`config.mk`:
```
export PLATFORM = ihp-sg13g2
export DESIGN_NAME = pipe_stage_reg
export DESIGN_NICKNAME = d
export VERILOG_FILES = /design/src/rtl/pipe_stage_reg.sv
export SDC_FILE = /design/constraint.sdc
export NUM_CORES = 1
export LEC_CHECK = 0
export ABC_CLOCK_PERIOD_IN_PS = 2300
export BUFFER_PORTS_ARGS = -buffer_cell sg13g2_buf_4
export CAP_MARGIN = 20
export CORE_MARGIN = 22
export CORE_UTILIZATION = 30
export DETAILED_ROUTE_END_ITERATION = 7
export GPL_TIMING_DRIVEN = 0
export PLACE_DENSITY_LB_ADDON = 0.1
export RECOVER_POWER = 50
export SYNTH_ARGS = -nofsm -noshare
export SYNTH_HDL_FRONTEND = slang
export SYNTH_SLANG_ARGS = --single-unit
```
`constraint.sdc`:
```
create_clock -name i_clk -period 2.3 [get_ports i_clk]
set_clock_uncertainty 0.1 [all_clocks]
set_input_delay 0.23 -clock i_clk [delete_from_list [all_inputs] [get_ports i_clk]]
set_output_delay 0.23 -clock i_clk [all_outputs]
set_load 0.01 [all_outputs]
```
`src/rtl/pipe_stage_reg.sv`:
```
// pipe_stage_reg
//   Elastic pipeline-stage register placed between two RV32 pipeline stages.
//   Carries a data bundle and a control bundle under a valid/ready handshake,
//   with hazard stall/flush and saturating stall/flush performance counters.
//   With SKID=1 a second (skid) entry lets o_ready come from registers only.
//   With SKID=0 the stage is a single register and o_ready is combinational.
//
// Ports
//   i_clk        clock, rising edge
//   i_rst_n      synchronous active-low reset
//   i_valid      upstream bundle valid
//   o_ready      stage can accept a bundle this cycle
//   i_data       upstream data bundle   [DATA_W]
//   i_ctrl       upstream control bundle [CTRL_W], all-zero is a bubble
//   i_stall      hazard stall, freezes the output side
//   i_flush      hazard clear, discards all contents
//   o_valid      output bundle valid
//   i_ready      downstream accepts
//   o_data       output data, zero when o_valid=0
//   o_ctrl       output control, zero when o_valid=0
//   o_occ        entries held (0..2)
//   o_stall_cnt  cycles with o_valid & i_stall (no flush), saturating
//   o_flush_cnt  flush cycles while occupied, saturating
module pipe_stage_reg #(
    parameter int unsigned DATA_W = 160,
    parameter int unsigned CTRL_W = 17,
    parameter int unsigned SKID   = 1,
    parameter int unsigned CNT_W  = 16
) (
    input  logic              i_clk,
    input  logic              i_rst_n,
    input  logic              i_valid,
    output logic              o_ready,
    input  logic [DATA_W-1:0] i_data,
    input  logic [CTRL_W-1:0] i_ctrl,
    input  logic              i_stall,
    input  logic              i_flush,
    output logic              o_valid,
    input  logic              i_ready,
    output logic [DATA_W-1:0] o_data,
    output logic [CTRL_W-1:0] o_ctrl,
    output logic [1:0]        o_occ,
    output logic [CNT_W-1:0]  o_stall_cnt,
    output logic [CNT_W-1:0]  o_flush_cnt
);

    typedef enum logic [1:0] {
        OCC_EMPTY = 2'd0,
        OCC_ONE   = 2'd1,
        OCC_TWO   = 2'd2
    } occ_t;

    occ_t              r_occ;
    logic [DATA_W-1:0] r_main_data;
    logic [CTRL_W-1:0] r_main_ctrl;
    logic [DATA_W-1:0] r_skid_data;
    logic [CTRL_W-1:0] r_skid_ctrl;
    logic [CNT_W-1:0]  r_stall_cnt;
    logic [CNT_W-1:0]  r_flush_cnt;

    logic w_valid;
    logic w_ready;
    logic w_acc_in;
    logic w_acc_out;

    assign w_valid   = (r_occ != OCC_EMPTY);
    assign w_acc_out = w_valid & i_ready & ~i_stall;
    assign w_acc_in  = i_valid & w_ready;

    // SKID=1 ready looks only at occupancy; SKID=0 may accept into the slot
    // being vacated this cycle, hence the combinational acc_out term.
    always_comb begin
        w_ready = 1'b0;
        if (SKID != 0) begin
            w_ready = i_rst_n & (r_occ != OCC_TWO);
        end else begin
            w_ready = i_rst_n & ((r_occ == OCC_EMPTY) | w_acc_out);
        end
    end

    always_ff @(posedge i_clk) begin
        if (!i_rst_n) begin
            r_occ       <= OCC_EMPTY;
            r_main_data <= '0;
            r_main_ctrl <= '0;
            r_skid_data <= '0;
            r_skid_ctrl <= '0;
            r_stall_cnt <= '0;
            r_flush_cnt <= '0;
        end else begin
            if (w_valid & i_stall & ~i_flush & (r_stall_cnt != '1)) begin
                r_stall_cnt <= r_stall_cnt + CNT_W'(1);
            end
            if (i_flush & w_valid & (r_flush_cnt != '1)) begin
                r_flush_cnt <= r_flush_cnt + CNT_W'(1);
            end

            if (i_flush) begin
                // Flush wins over stall and drops any same-cycle input.
                r_occ       <= OCC_EMPTY;
                r_main_data <= '0;
                r_main_ctrl <= '0;
                r_skid_data <= '0;
                r_skid_ctrl <= '0;
            end else begin
                case (r_occ)
                    OCC_EMPTY: begin
                        if (w_acc_in) begin
                            r_main_data <= i_data;
                            r_main_ctrl <= i_ctrl;
                            r_occ       <= OCC_ONE;
                        end
                    end
                    OCC_ONE: begin
                        if (w_acc_in & w_acc_out) begin
                            r_main_data <= i_data;
                            r_main_ctrl <= i_ctrl;
                        end else if (w_acc_in && (SKID != 0)) begin
                            r_skid_data <= i_data;
                            r_skid_ctrl <= i_ctrl;
                            r_occ       <= OCC_TWO;
                        end else if (w_acc_out) begin
                            // Zero the main entry so outputs read as a bubble.
                            r_main_data <= '0;
                            r_main_ctrl <= '0;
                            r_occ       <= OCC_EMPTY;
                        end
                    end
                    OCC_TWO: begin
                        if (w_acc_out) begin
                            r_main_data <= r_skid_data;
                            r_main_ctrl <= r_skid_ctrl;
                            r_skid_data <= '0;
                            r_skid_ctrl <= '0;
                            r_occ       <= OCC_ONE;
                        end
                    end
                    default: begin
                        r_occ <= OCC_EMPTY;
                    end
                endcase
            end
        end
    end

    assign o_ready     = w_ready;
    assign o_valid     = w_valid;
    assign o_data      = r_main_data;
    assign o_ctrl      = r_main_ctrl;
    assign o_occ       = r_occ;
    assign o_stall_cnt = r_stall_cnt;
    assign o_flush_cnt = r_flush_cnt;

endmodule

```
======== Word-level counts from Yosys, hierarchy flattened ========
Index checks and enable logic that the tools add are counted.
word-level totals
  register bits after elaboration ......... 388
  output and inout bits ................... 213
operators by class
  $add $sub $neg .......................... 2
  equality and inequality tests ........... 12
  muxes and demuxes ....................... 22
  bitwise gates (word level) .............. 13
  reductions and logical operators ........ 8
operator list
  kind                     count
  $mux W160                6
  $pmux W160 S3            1
  $pmux W160 S2            1
  $mux W17                 6
  $pmux W17 S3             1
  $pmux W17 S2             1
  $add A16 B1 Y16 const B  2
  $ne A16 B16 Y1 const B   2
  $and A1 B1 Y1            10
  $mux W2                  5
  $ne A2 B2 Y1 const B     5
  $ne A3 B3 Y1 const B     3
  $reduce_and A4 Y1        2
  $pmux W2 S3              1
  $reduce_and A5 Y1        1
  $reduce_bool A2 Y1       2
  $not A1 Y1               3
  $reduce_bool A3 Y1       1
  $eq A2 B1 Y1 const B     1
  $eq A2 B2 Y1 const B     1
  $logic_not A2 Y1         1
  $reduce_or A2 Y1         1

======== Depth between registers and ports, before layout ========
Gate-level depths: netlist of the first run.
  depth after elaboration ................. 7
  gate-level depth with buffers ........... 9
  gate-level depth less buffers ........... 5

======== Worst setup path after synthesis of the first run ========
Ideal clock, no wire load.
  kind .................................... register -> register
  start ................................... reg r_stall_cnt[2], in the netlist o_stall_cnt[2]
  end ..................................... reg r_stall_cnt[9], in the netlist o_stall_cnt[9]
  arrival ................................. 1.077 ns
  slack ................................... 1.002 ns
  stages on the path, launching flop included .. 8
  path buffers ............................ 3
  clock period less this slack ............ 1.298 ns
  path through ............................ dfrbpq_1 -> buf_8 -> nand4_1 -> buf_4 -> or4_1 -> buf_2 -> nor4_2 -> mux2_1
on the way
  longest elaborated chain between the ends .. 2
  elaborated cells on any way between the ends .. 3
  classes of those cells .................. add/sub: 1; eq/ne: 1; bitwise: 1
RTL lines
  item                                                     RTL line  text
  start: declaration                                       58        logic [CNT_W-1:0] r_stall_cnt;
  start signal: assignment                                 92        r_stall_cnt <= r_stall_cnt + CNT_W'(1);
  branches (longest 2 deep; another with $add A16 B1 Y16)  n/a
Parallel ways; which one is timed is not known.
A chain may end at the register's enable or synchronous reset.

======== Worst setup path after layout of the first run ========
  start ................................... reg r_occ[0], in the netlist o_occ[0]
  end ..................................... reg r_main_data[56], in the netlist o_data[56]
on the way
  longest elaborated chain between the ends .. 6
  elaborated cells on any way between the ends .. 18
  classes of those cells .................. eq/ne: 7; mux: 2; bitwise: 5; reduce/logical: 4
RTL lines
  item                                                                 RTL line  text
  start: declaration                                                   53        occ_t r_occ;
  start signal: assignment                                             83        r_occ <= OCC_EMPTY;
  start signal: assignment                                             100       r_occ <= OCC_EMPTY;
  start signal: assignment                                             111       r_occ <= OCC_ONE;
  $ne A2 B2 Y1 / $reduce_bool A2 Y1 (equally long branches)            75, 66
  $and A1 B1 Y1 (on tied branches)                                     75, 67
  $and A1 B1 Y1 (on tied branches)                                     68, 67
  $and A1 B1 Y1                                                        115       if (w_acc_in & w_acc_out) begin
  $ne A3 B3 Y1 (no line) / $mux W160 (equally long branches)           n/a
  $reduce_and A5 Y1 (no line) / $pmux W160 S3 (equally long branches)  n/a
  end signal: assignment                                               109       r_main_data <= i_data;
  end signal: assignment                                               116       r_main_data <= i_data;
  end signal: assignment                                               131       r_main_data <= r_skid_data;
  end: declaration                                                     54        logic [DATA_W-1:0] r_main_data;
Parallel ways exist; a longest one is shown, timed or not.

==> results of run 1 <==
-- worst paths after layout --
path | end | cells after the start
max reg2reg | o_data[56]$_SDFFE_PP0P_ | 11
min | o_occ[1]$_SDFFE_PP0P_ | 3
min reg2reg | r_skid_data[51]$_SDFFE_PP0P_ | 2
max | o_data[56]$_SDFFE_PP0P_ | 11
-- what timing repair did --
item / in CTS / in global routing
setup buffers: 0 / 0
hold endpoints to repair: 355 / 0
pin swaps: 0 / 0
setup endpoints to repair: 159 / 87
gates resized for setup: 5 / 6
hold buffers: 178 / 0
-- sequential cells by signal, summed over array words and instances, names as in the netlist --
register	count
o_ctrl	17
o_data	160
o_flush_cnt	16
o_occ	2
o_stall_cnt	16
r_skid_ctrl	17
r_skid_data	160
-- per-stage QoR --
step / area [µm²] / total power [mW] / utilization (%) / hold slack (ps) / instances
final: 50500 / 17.0 / 42.5 / 96.4 / 3302
after detailed placement: 45900 / 10.7 / 38.6 / 192 / 3058
after global routing: 50500 / 17.5 / 42.5 / 27.0 / 3302
after global placement: 44400 / 10.6 / 37.3 / 187 / 2843
after CTS: 51800 / 17.2 / 43.6 / 15.7 / 3302
after floorplan: 38700 / 10.0 / - / 179 / 2451
-- worst register-to-register path: stages (launching register included) --
cell and delay [ps]:
dfrbpq_1 190, buf_8 80, buf_1 140, nor2b_2 130, o21ai_1 70, buf_8 140, buf_1 120, buf_1 330
buf_8 170, buf_1 190, nand3_1 140, a221oi_1 160
-- area by class of cell --
type                            instances  area [µm²]  area share (%)
Buffer                                250        3360            6.65
Clock inverter                          1        10.9          0.0215
Inverter                              193        1050            2.08
Sequential cell                       388       19000            37.6
Tie cell                              388        2820            5.57
Timing Repair Buffer                  785        9040            17.9
Clock buffer                           65        2950            5.84
Multi-Input combinational cell       1232       12300            24.3
-- layer usage --
layer / vias up / global-route usage [%] / part of all wire (%)
Metal5: - / 0 / 0.013
Metal4: 4 / 0.0496 / 1.5
Metal3: 309 / 16.2 / 47
Metal2: 8917 / 21.9 / 51
Metal1: 9860 / - / -
-- power by group through the flow --
| stage | sequential (mW) | combinational [mW] | clock (mW) |
|---|---|---|---|
| after global routing | 9.36 | 1.50 | 6.63 |
| after global placement | 9.44 | 1.16 | 0 |
| after detailed placement | 9.44 | 1.24 | 0 |
| after CTS | 9.36 | 1.44 | 6.40 |
| final | 9.36 | 1.36 | 6.31 |
| after floorplan | 9.45 | 0.557 | 0 |
-- cell families after synthesis --
| group | synth area share (%) |
|---|---|
| AND/OR/NAND/NOR | 16.7 |
| AO/OA/AOI/OAI | 17.3 |
| buffers and inverters | 12.6 |
| flip-flops | 53.0 |
| multiplexers | 0.455 |
| other | 0.0202 |
-- cell usage in the layout, fill, tap and decap left out, types with 2 or more instances in the layout --
master / n
a21o_1: 3
buf_2: 86
nor4_1: 5
buf_8: 43
nor2_1: 23
nand2_1: 12
mux2_1: 9
buf_4: 209
dlygate4sd2_1: 55
nor2b_2: 3
nor3_1: 24
buf_16: 78
inv_1: 193
dlygate4sd3_1: 178
and2_1: 11
dfrbpq_1: 388
a21oi_1: 200
a221oi_1: 180
tiehi: 388
and3_1: 2
nand3_1: 540
buf_1: 451
nand4_1: 8
nor2_2: 2
or3_1: 3
nand2_2: 2
or4_1: 2
nand3b_1: 4
o21ai_1: 189
nand2b_1: 5
==> metrics.md, run 1 <==
| Metric | Value |
|---|---|
| Worst Tran Pin Value | `686 ps` |
| Ys Warns | `1` |
| Buf/Inv on CP | `7` |
| Fin crit share | `91.9%` |
| CP max stage delay | `330 ps` |
| Delay-heaviest family, CP | `buffers and inverters` |
| Die width | `390 µm` |
| 1st-iter DRT viols | `917` |
| Gr ovfl total | `0` |
| Share of cells above drive strength 1 | `12.9%` |
| DR DRC count | `0` |
| GRT Util Overall | `9.40%` |
| HP Class | `primary input to flop` |
| Max-fanout violation count | `0` |
| Launching point of the worst reg2reg path | `o_occ[0]$_SDFFE_PP0P_` |
| Worst EP required | `2340 ps` |
| Yosys reg bits | `388` |
| Max-slew headroom at the worst pin | `72.6%` |
| Gp weighted congestion | `0.569` |
| Sink Count | `388` |
| Final setup viols | `0` |
| Die Y | `390 µm` |
| Clock buffer depth | `3` |
| CTS Root Cell | `buf_16` |
| Antenna Cells | `0` |
| Standard-cell rows | `91` |
| Initial core utilization | `30.2%` |
| Final Slew Violations | `0` |
| Metal3 WL | `52.8 mm` |
| Register share of total power | `54.9%` |
| Power per cell area | `337 nW/µm²` |
| Register area share after synthesis | `53.0%` |
| Fmax | `0.473 GHz` |
| First-pass DRT Iterations | `4` |
| Worst path cell trace | `buf_8 -> buf_1 -> nor2b_2 -> o21ai_1 -> buf_8 -> buf_1 -> buf_1 -> buf_8 -> buf_1 -> nand3_1 -> a221oi_1` |
| Synth Flop Type | `dfrbpq_1` |
| Vias in the first global route | `20600` |
| NetSw | `2.96 mW` |
| Area Growth Syn to Fin | `40.8%` |
| Synthesized area | `35900 µm²` |
| Dpl ws | `-249 ps` |
| Mean number of vias per cell | `5.78` |
| Hold Vio Cnt, Final | `0` |
| Leakage | `4570 nW` |
| Clock latency on the worst-skew pair | `300 ps` |
| Hold_sp | `i_stall` |
| Core area | `119000 µm²` |
| Mean routed wirelength per cell | `33.8 µm` |
| Setup ws final | `186 ps` |
| Crit path launch type | `flop` |
| Critical path type | `flop to flop` |
| CP max FO | `8` |
| Tap cell count | `0` |
| Synth unique cells | `34` |
| List of most frequent post-synthesis cells | `nand3_1 (540), dfrbpq_1 (388), a21oi_1 (200)` |
| Final min period | `2110 ps` |
| Inserted Clock Buffers | `58` |
| Switching share of power | `17.4%` |
| Largest net degree at the start of global routing | `9` |
| Syn avg cell area | `17.4 µm²` |
| Share of the synthesized area in the top cell type | `53.0%` |
| Status | `finished, final reports clean` |
| WL final | `112 mm` |
| Setup TNS | `0 ps` |
| Worst IR Drop VDD | `0.00761 V` |
| Count leader, synth | `nand3_1` |
| Vias | `19100` |
| Slowest cell on crit path | `buf_1` |
| DR WL Metal4 | `1.65 mm` |
| Top cells by area, synth | `dfrbpq_1 (53%), nand3_1 (14%), a221oi_1 (7.3%), a21oi_1 (5.1%), o21ai_1 (4.8%)` |
| DP Wirelength | `90.0 mm` |
| # port buffers | `392` |
| CTS tree | `done` |
| Final ANT Viol Nets | `0` |
| Crit path launch | `o_occ[0]$_SDFFE_PP0P_` |
| Worst-path clk slew | `30 ps` |
| Pint | `14.1 mW` |
| Initial antenna violation count | `0` |
| Filler cell count | `7379` |
| Reg2Reg Setup Slack | `190 ps` |
| First-pass GRT wire length | `163 mm` |
| DIE AREA | `152000 µm²` |
| Setup repair after global routing missed its margin | `false` |
| Synth area leader | `dfrbpq_1` |
| CP Capture Type | `flop` |
| Clock Power Share | `37.1%` |
| Final nets | `3479` |
| Boundary Pins | `396` |
| Combinational power share | `8.0%` |
| Routed length on Metal2 | `57.2 mm` |
| CP dominant cell by count | `buf_1` |
| Mapped Cells | `2064` |
| CTS HTree Levels | `3` |
| Worst path arrival time | `2160 ps` |
| Max Cap Viol | `0` |
Power figures use the tool's default switching activity.
==> run 2, diff against run 1 <==
--- a/config.mk
+++ b/config.mk
@@ -8,6 +8,7 @@
 export ABC_CLOCK_PERIOD_IN_PS = 2300
 export BUFFER_PORTS_ARGS = -buffer_cell sg13g2_buf_4
 export CAP_MARGIN = 20
+export CORE_ASPECT_RATIO = 1.25
 export CORE_MARGIN = 22
 export CORE_UTILIZATION = 30
 export DETAILED_ROUTE_END_ITERATION = 7
==> run 2 against run 1 <==
Clock-buffer cell count is the same. Setup slack better by 51 ps. First-iteration DRC count rose by 13%. Critical endpoint is now o_data[75]$_SDFFE_PP0P_. Largest power group unchanged.
==> metrics.md, run 2 (synthesized netlist as in run 1, its figures left out) <==
| Metric | Value |
|---|---|
| Status | `finished, final reports clean` |
| Share of cells above drive strength 1 | `12.9% (about the same)` |
| Setup repair after global routing missed its margin | `false` |
| CTS tree | `done` |
| Most frequent cells in the layout | `nand3_1 (540), buf_1 (458), dfrbpq_1 (388), tiehi (388), buf_4 (210)` |
| DR WL Metal4 | `2.50 mm (+51%)` |
| DIE AREA | `152000 µm² (+0.13%)` |
| CP Capture Type | `flop` |
| WL final | `112 mm (+0.66%)` |
| Hold_sp | `i_data[86]` |
| First-pass GRT wire length | `164 mm (+0.18%)` |
| Hold depth | `3 (unchanged)` |
| Final ANT Viol Nets | `0 (unchanged)` |
| Initial antenna violation count | `0 (unchanged)` |
| Clock Power Share | `37.1% (about the same)` |
| Max-fanout violation count | `0 (unchanged)` |
| Tap cell count | `0 (unchanged)` |
| Delay-heaviest family, CP | `buffers and inverters` |
| Slowest cell on crit path | `dlygate4sd3_1` |
| Post-CTS setup buffers | `0 (unchanged)` |
| CTS HTree Levels | `3 (unchanged)` |
| Antenna Cells | `0 (unchanged)` |
| Placed Cells | `3058 (unchanged)` |
| Clock latency on the worst-skew pair | `300 ps (about the same)` |
| Largest net degree at the start of global routing | `9 (unchanged)` |
| Power per cell area | `338 nW/µm² (+0.21%)` |
| Core area | `119000 µm² (+0.26%)` |
| Launching point of the worst reg2reg path | `o_occ[0]$_SDFFE_PP0P_` |
| Worst-path clk slew | `30 ps (about the same)` |
| Reg2Reg Setup Slack | `240 ps (+50 ps)` |
| Register share of total power | `55.0% (about the same)` |
| CP max stage delay | `400 ps (+70 ps)` |
| Leading cell type in the layout, fill and taps excluded | `nand3_1` |
| Max-slew headroom at the worst pin | `77.2% (+4.6 points)` |
| Filler cell count | `7389 (+0.14%)` |
| Sink Count | `388 (unchanged)` |
| NetSw | `2.96 mW (about the same)` |
| Boundary Pins | `396 (unchanged)` |
| Gp weighted congestion | `0.585 (+2.8%)` |
| Final Slew Violations | `0 (unchanged)` |
| Max Cap Viol | `0 (unchanged)` |
| DP Wirelength | `91.8 mm (+1.9%)` |
| Hold endpoint | `r_skid_data[86]$_SDFFE_PP0P_` |
| # port buffers | `392 (unchanged)` |
| Mean number of vias per cell | `5.82 (+0.63%)` |
| Switching share of power | `17.4% (about the same)` |
| Standard-cell rows | `102 (+12%)` |
| Post-Layout Cell Count | `3301 (-0.030%)` |
| Vias in the first global route | `20400 (-0.94%)` |
| Die Y | `431 µm (+10%)` |
| Initial core utilization | `30.1% (-0.077 points)` |
| Die width | `353 µm (-9.4%)` |
| Crit path launch type | `primary input` |
| Final setup viols | `0 (unchanged)` |
| CP max FO | `8 (unchanged)` |
| Vias | `19200 (+0.60%)` |
| Fmax | `0.485 GHz (+2.5%)` |
| Area Growth Syn to Fin | `40.5%` |
| Worst IR Drop VDD | `0.0108 V (+41%)` |
| Critical path type | `primary input to flop` |
| Routed length on Metal2 | `57.1 mm (-0.26%)` |
| Fin crit share | `89.7% (-2.2 points)` |
| GRT Util Overall | `9.50% (+0.10 points)` |
| DR DRC count | `0 (unchanged)` |
| Final nets | `3478 (-0.029%)` |
| Inserted Clock Buffers | `58 (unchanged)` |
| Worst EP required | `2350 ps (about the same)` |
| Worst reg2reg endpoint | `r_skid_data[158]$_SDFFE_PP0P_` |
| Worst path arrival time | `2110 ps (-50 ps)` |
| Worst path cell trace | `dlygate4sd3_1 -> buf_8 -> nand2_1 -> o21ai_1 -> buf_8 -> buf_1 -> buf_1 -> buf_8 -> buf_1 -> nand3_1 -> a221oi_1` |
| Leakage | `4600 nW (+0.66%)` |
| Gr ovfl total | `0 (unchanged)` |
| First-pass DRT Iterations | `4 (unchanged)` |
| Metal3 WL | `52.8 mm (about the same)` |
| Depth of the most critical reg-to-reg path | `11 (unchanged)` |
| Combinational power share | `7.9% (about the same)` |
| Worst Tran Pin Value | `571 ps (-115 ps)` |
| Hold Vio Cnt, Final | `0 (unchanged)` |
| Buf/Inv on CP | `7 (unchanged)` |
| 1st-iter DRT viols | `1039 (+13%)` |
| Final min period | `2060 ps (-50.9 ps)` |
| Final core area utilization | `42.3% (-0.21 points)` |
| Clock buffer depth | `3 (unchanged)` |
| HP Class | `primary input to flop` |
| Pint | `14.1 mW (about the same)` |
| Mean routed wirelength per cell | `34.0 µm (+0.69%)` |
| CTS Root Cell | `buf_16` |
[run 2: cell types whose count changed in the layout (fill, tap and decap cells not counted), moves of 2 or more]
cell	previous run	this run
nor3_1	24	22
buf_2	86	90
nor3_2	0	2
buf_1	451	458
buf_8	43	40
dlygate4sd2_1	55	46
[run 2: area by class of cell]
type                    count  area, µm²  share of cell area (%)
clock inverters             1       10.9                  0.0216
flip-flops and latches    388      19000                    37.7
plain buffers             250       3310                    6.57
inverters                 193       1050                    2.08
repair buffers            784       8970                    17.8
clock buffers              65       2950                    5.85
tie cells                 388       2820                    5.59
multi-input cells        1232      12300                    24.4
[run 2: per-layer routing]
metal   GRT usage (%)  vias up  share of wire [%]
Metal1              -     9851                  -
Metal2           22.5     8954                 51
Metal3           16.0      393                 47
Metal4          0.271        6                2.2
Metal5              0        -              0.011
[run 2: worst reg2reg max path, stage delays in order, from the launching register on]
cell and delay (ps):
dfrbpq_1 200, buf_8 80, buf_2 140, nor2b_1 210, and4_1 220, buf_8 110, buf_8 80, buf_1 230
buf_8 150, buf_1 190, nand3_1 130, a21oi_1 90
[run 2: how the worst max path moves through the flow]
stage,startpoint,end,slack (ps),cells past startpoint
final,i_valid,o_data[75]$_SDFFE_PP0P_,240,11
after global routing,o_occ[0]$_SDFFE_PP0P_,r_skid_data[153]$_SDFFE_PP0P_,70,11
after CTS,o_occ[0]$_SDFFE_PP0P_,r_skid_data[86]$_SDFFE_PP0P_,20,11
after detailed placement,o_occ[0]$_SDFFE_PP0P_,o_data[18]$_SDFFE_PP0P_,-290,11
after global placement,o_occ[1]$_SDFFE_PP0P_,o_data[44]$_SDFFE_PP0P_,720,9
after floorplan,o_stall_cnt[2]$_SDFFE_PN0P_,o_stall_cnt[9]$_SDFFE_PN0P_,1000,7
[run 2: metrics by stage]
| stage | TNS (ps) | power, mW | area [µm²] | hold WS [ps] | worst slack, ps |
|---|---|---|---|---|---|
| 5_1_grt | 0 | 17.5 | 50400 | 5.85 | 66.0 |
| 4_1_cts | 0 | 17.2 | 51800 | 5.35 | 19.2 |
| 6_report | 0 | 17.0 | 50400 | 56.7 | 237 |
| 3_3_place_gp | 0 | 10.6 | 44400 | 187 | 719 |
| 3_5_place_dp | -22600 | 10.7 | 45900 | 191 | -289 |
| 2_1_floorplan | 0 | 10.0 | 38700 | 179 | 1000 |
[run 2: power by group through the flow]
stage | Clock (mW) | Sequential, mW | Combinational [mW]
after floorplan | 0 | 9.45 | 0.557
after global placement | 0 | 9.44 | 1.15
after detailed placement | 0 | 9.44 | 1.23
after CTS | 6.39 | 9.37 | 1.43
after global routing | 6.64 | 9.37 | 1.49
final | 6.32 | 9.36 | 1.35
[run 2: repair_timing]
action | 4_1_cts | 5_1_grt
hold endpoints to repair | 353 | 0
hold buffers | 177 | 0
setup endpoints to repair | 153 | 113
resized for setup | 5 | 8
==> run 3, diff against run 2 <==
--- a/config.mk
+++ b/config.mk
@@ -14,7 +14,6 @@
 export DETAILED_ROUTE_END_ITERATION = 7
 export GPL_TIMING_DRIVEN = 0
 export PLACE_DENSITY_LB_ADDON = 0.1
-export RECOVER_POWER = 50
 export SYNTH_ARGS = -nofsm -noshare
 export SYNTH_HDL_FRONTEND = slang
 export SYNTH_SLANG_ARGS = --single-unit
==> run 3 against run 2 <==
Cell count unchanged. Cell area up 2.8%. Register-to-register slack better by 40 ps. Utilization up 1.2 points. Via count up 0.10%. Die area unchanged. Largest power group unchanged. First-iteration DRC count down 4.3%. Maximum frequency up 1.9%. Combinational power up 5%. Setup slack better by 39 ps.
==> metrics.md, run 3 (synthesized netlist as in run 1, its figures left out) <==
| Metric | Value |
|---|---|
| Status | `finished, final reports clean` |
| Antenna Cells | `0 (unchanged)` |
| Gr ovfl total | `0 (unchanged)` |
| Launching point of the worst reg2reg path | `o_occ[0]$_SDFFE_PP0P_` |
| Max Cap Viol | `0 (unchanged)` |
| Final setup viols | `0 (unchanged)` |
| CTS HTree Levels | `3 (unchanged)` |
| Gp weighted congestion | `0.585 (unchanged)` |
| DP Wirelength | `91.8 mm (unchanged)` |
| GRT Util Overall | `9.50% (unchanged)` |
| Clock buffer depth | `3 (unchanged)` |
| Largest net degree at the start of global routing | `9 (unchanged)` |
| Area Growth Syn to Fin | `44.4%` |
| Most frequent cells in the layout | `nand3_1 (540), buf_4 (426), dfrbpq_1 (388), tiehi (388), buf_1 (271)` |
| Vias | `19200 (+0.10%)` |
| Filler cell count | `7245 (-1.9%)` |
| Worst path arrival time | `2070 ps (-40 ps)` |
| Initial antenna violation count | `0 (unchanged)` |
| First-pass GRT wire length | `164 mm (unchanged)` |
| Tap cell count | `0 (unchanged)` |
| # port buffers | `392 (unchanged)` |
| Final ANT Viol Nets | `0 (unchanged)` |
| Inserted Clock Buffers | `58 (unchanged)` |
| Worst IR Drop VDD | `0.0108 V (+0.19%)` |
| CTS Root Cell | `buf_16` |
| DR WL Metal4 | `2.83 mm (+13%)` |
| Crit path launch | `i_valid` |
| Hold Vio Cnt, Final | `0 (unchanged)` |
| Hold_sp | `i_data[86]` |
| Final min period | `2020 ps (-38.7 ps)` |
| CTS tree | `done` |
| Mean number of vias per cell | `5.82 (+0.10%)` |
| Worst EP required | `2350 ps (about the same)` |
| Die width | `353 µm (unchanged)` |
| Leakage | `4580 nW (-0.55%)` |
| Vias in the first global route | `20400 (unchanged)` |
| Final nets | `3478 (unchanged)` |
| HP Class | `primary input to flop` |
| Area after DPL | `45900 µm² (unchanged)` |
| Die Y | `431 µm (unchanged)` |
| First-pass DRT Iterations | `5 (+1)` |
| Core area | `119000 µm² (unchanged)` |
| Crit path launch type | `primary input` |
| Initial core utilization | `30.1% (unchanged)` |
| Fmax | `0.494 GHz (+1.9%)` |
| Max-slew headroom at the worst pin | `83.5% (+6.3 points)` |
| DR DRC count | `0 (unchanged)` |
| Setup TNS | `0 ps (unchanged)` |
| CP Capture Type | `flop` |
| Final instance area | `51800 µm² (+2.8%)` |
| Max-fanout violation count | `0 (unchanged)` |
| Fin crit share | `88.0% (-1.7 points)` |
| Worst-path clk slew | `30 ps (about the same)` |
| WL final | `112 mm (-0.10%)` |
| Clock latency on the worst-skew pair | `300 ps (about the same)` |
| Final Slew Violations | `0 (unchanged)` |
| Standard-cell rows | `102 (unchanged)` |
| 1st-iter DRT viols | `994 (-4.3%)` |
| Boundary Pins | `396 (unchanged)` |
| Post-CTS setup buffers | `0 (unchanged)` |
| Share of cells above drive strength 1 | `20.2% (+7.3 points)` |
| DIE AREA | `152000 µm² (unchanged)` |
| Mean routed wirelength per cell | `34.0 µm (-0.10%)` |
| Critical path type | `primary input to flop` |
| CP max FO | `8 (unchanged)` |
| Power per cell area | `330 nW/µm² (-2.3%)` |
| Setup repair after global routing missed its margin | `false` |
| Leading cell type in the layout, fill and taps excluded | `nand3_1` |
| Power Total | `17.1 mW (+0.44%)` |
| Sink Count | `388 (unchanged)` |
| Routed length on Metal2 | `56.6 mm (-0.87%)` |
| Metal3 WL | `52.9 mm (+0.11%)` |
| Worst Tran Pin Value | `413 ps (-158 ps)` |
run 3: changes by cell type in the layout (fill, tap and decap cells not counted), moves of 4 or more:
cell / before / now
buf_1: 458 / 271
buf_2: 90 / 102
buf_4: 210 / 426
buf_8: 40 / 44
dlygate4sd2_1: 46 / 0
nor4_1: 6 / 2
nor4_2: 0 / 4
run 3: report_power, final:
part,switching (mW),internal (mW),total (mW)
combinational,0.712,0.712,1.42
clock,2.20,4.11,6.31
sequential,0.0540,9.31,9.37
run 3: path summary, 6_finish.rpt:
check                                       end  slack [ps]  cells past startpoint
setup reg to reg  r_skid_data[158]$_SDFFE_PP0P_         280                     11
hold reg to reg    r_skid_data[32]$_SDFFE_PP0P_         200                      2
setup / recovery        o_data[75]$_SDFFE_PP0P_         280                     11
hold / removal     r_skid_data[86]$_SDFFE_PP0P_          50                      3
run 3: repair_timing:
action	in CTS	in global routing
endpoints found under the hold margin	353	0
gates resized for setup	5	8
setup endpoints to repair	153	113
pin swaps	0	0
hold buffers	177	0
run 3: area by class of cell:
type	instances	area (µm²)	share of cell area, %
Clock buffer	65	2950	5.69
Tie cell	388	2820	5.43
Inverter	193	1050	2.03
Sequential cell	388	19000	36.7
Buffer	250	3460	6.68
Multi-Input combinational cell	1232	12400	23.8
Timing Repair Buffer	784	10200	19.6
Clock inverter	1	10.9	0.0210
run 3: layer usage:
metal / share of wire, % / track usage, %
Metal5: 0.0080 / 0
Metal4: 2.5 / 0.271
Metal3: 47 / 16.0
Metal2: 50 / 22.5
run 3: critical path: stages:
cell,delay (ps)
dlygate4sd3_1,400
buf_8,110
nand2_1,50
o21ai_1,130
buf_8,140
buf_16,80
buf_1,280
buf_8,160
buf_1,200
nand3_1,140
a221oi_1,150
run 3: stage by stage:
step	cells	setup WS, ps	hold slack [ps]	util [%]
after floorplan	2451	1000	179	-
after global placement	2843	719	187	37.2
after detailed placement	3058	-289	191	38.5
after CTS	3301	19.2	5.35	43.5
after global routing	3301	103	5.85	43.5
final	3301	276	54.7	43.5
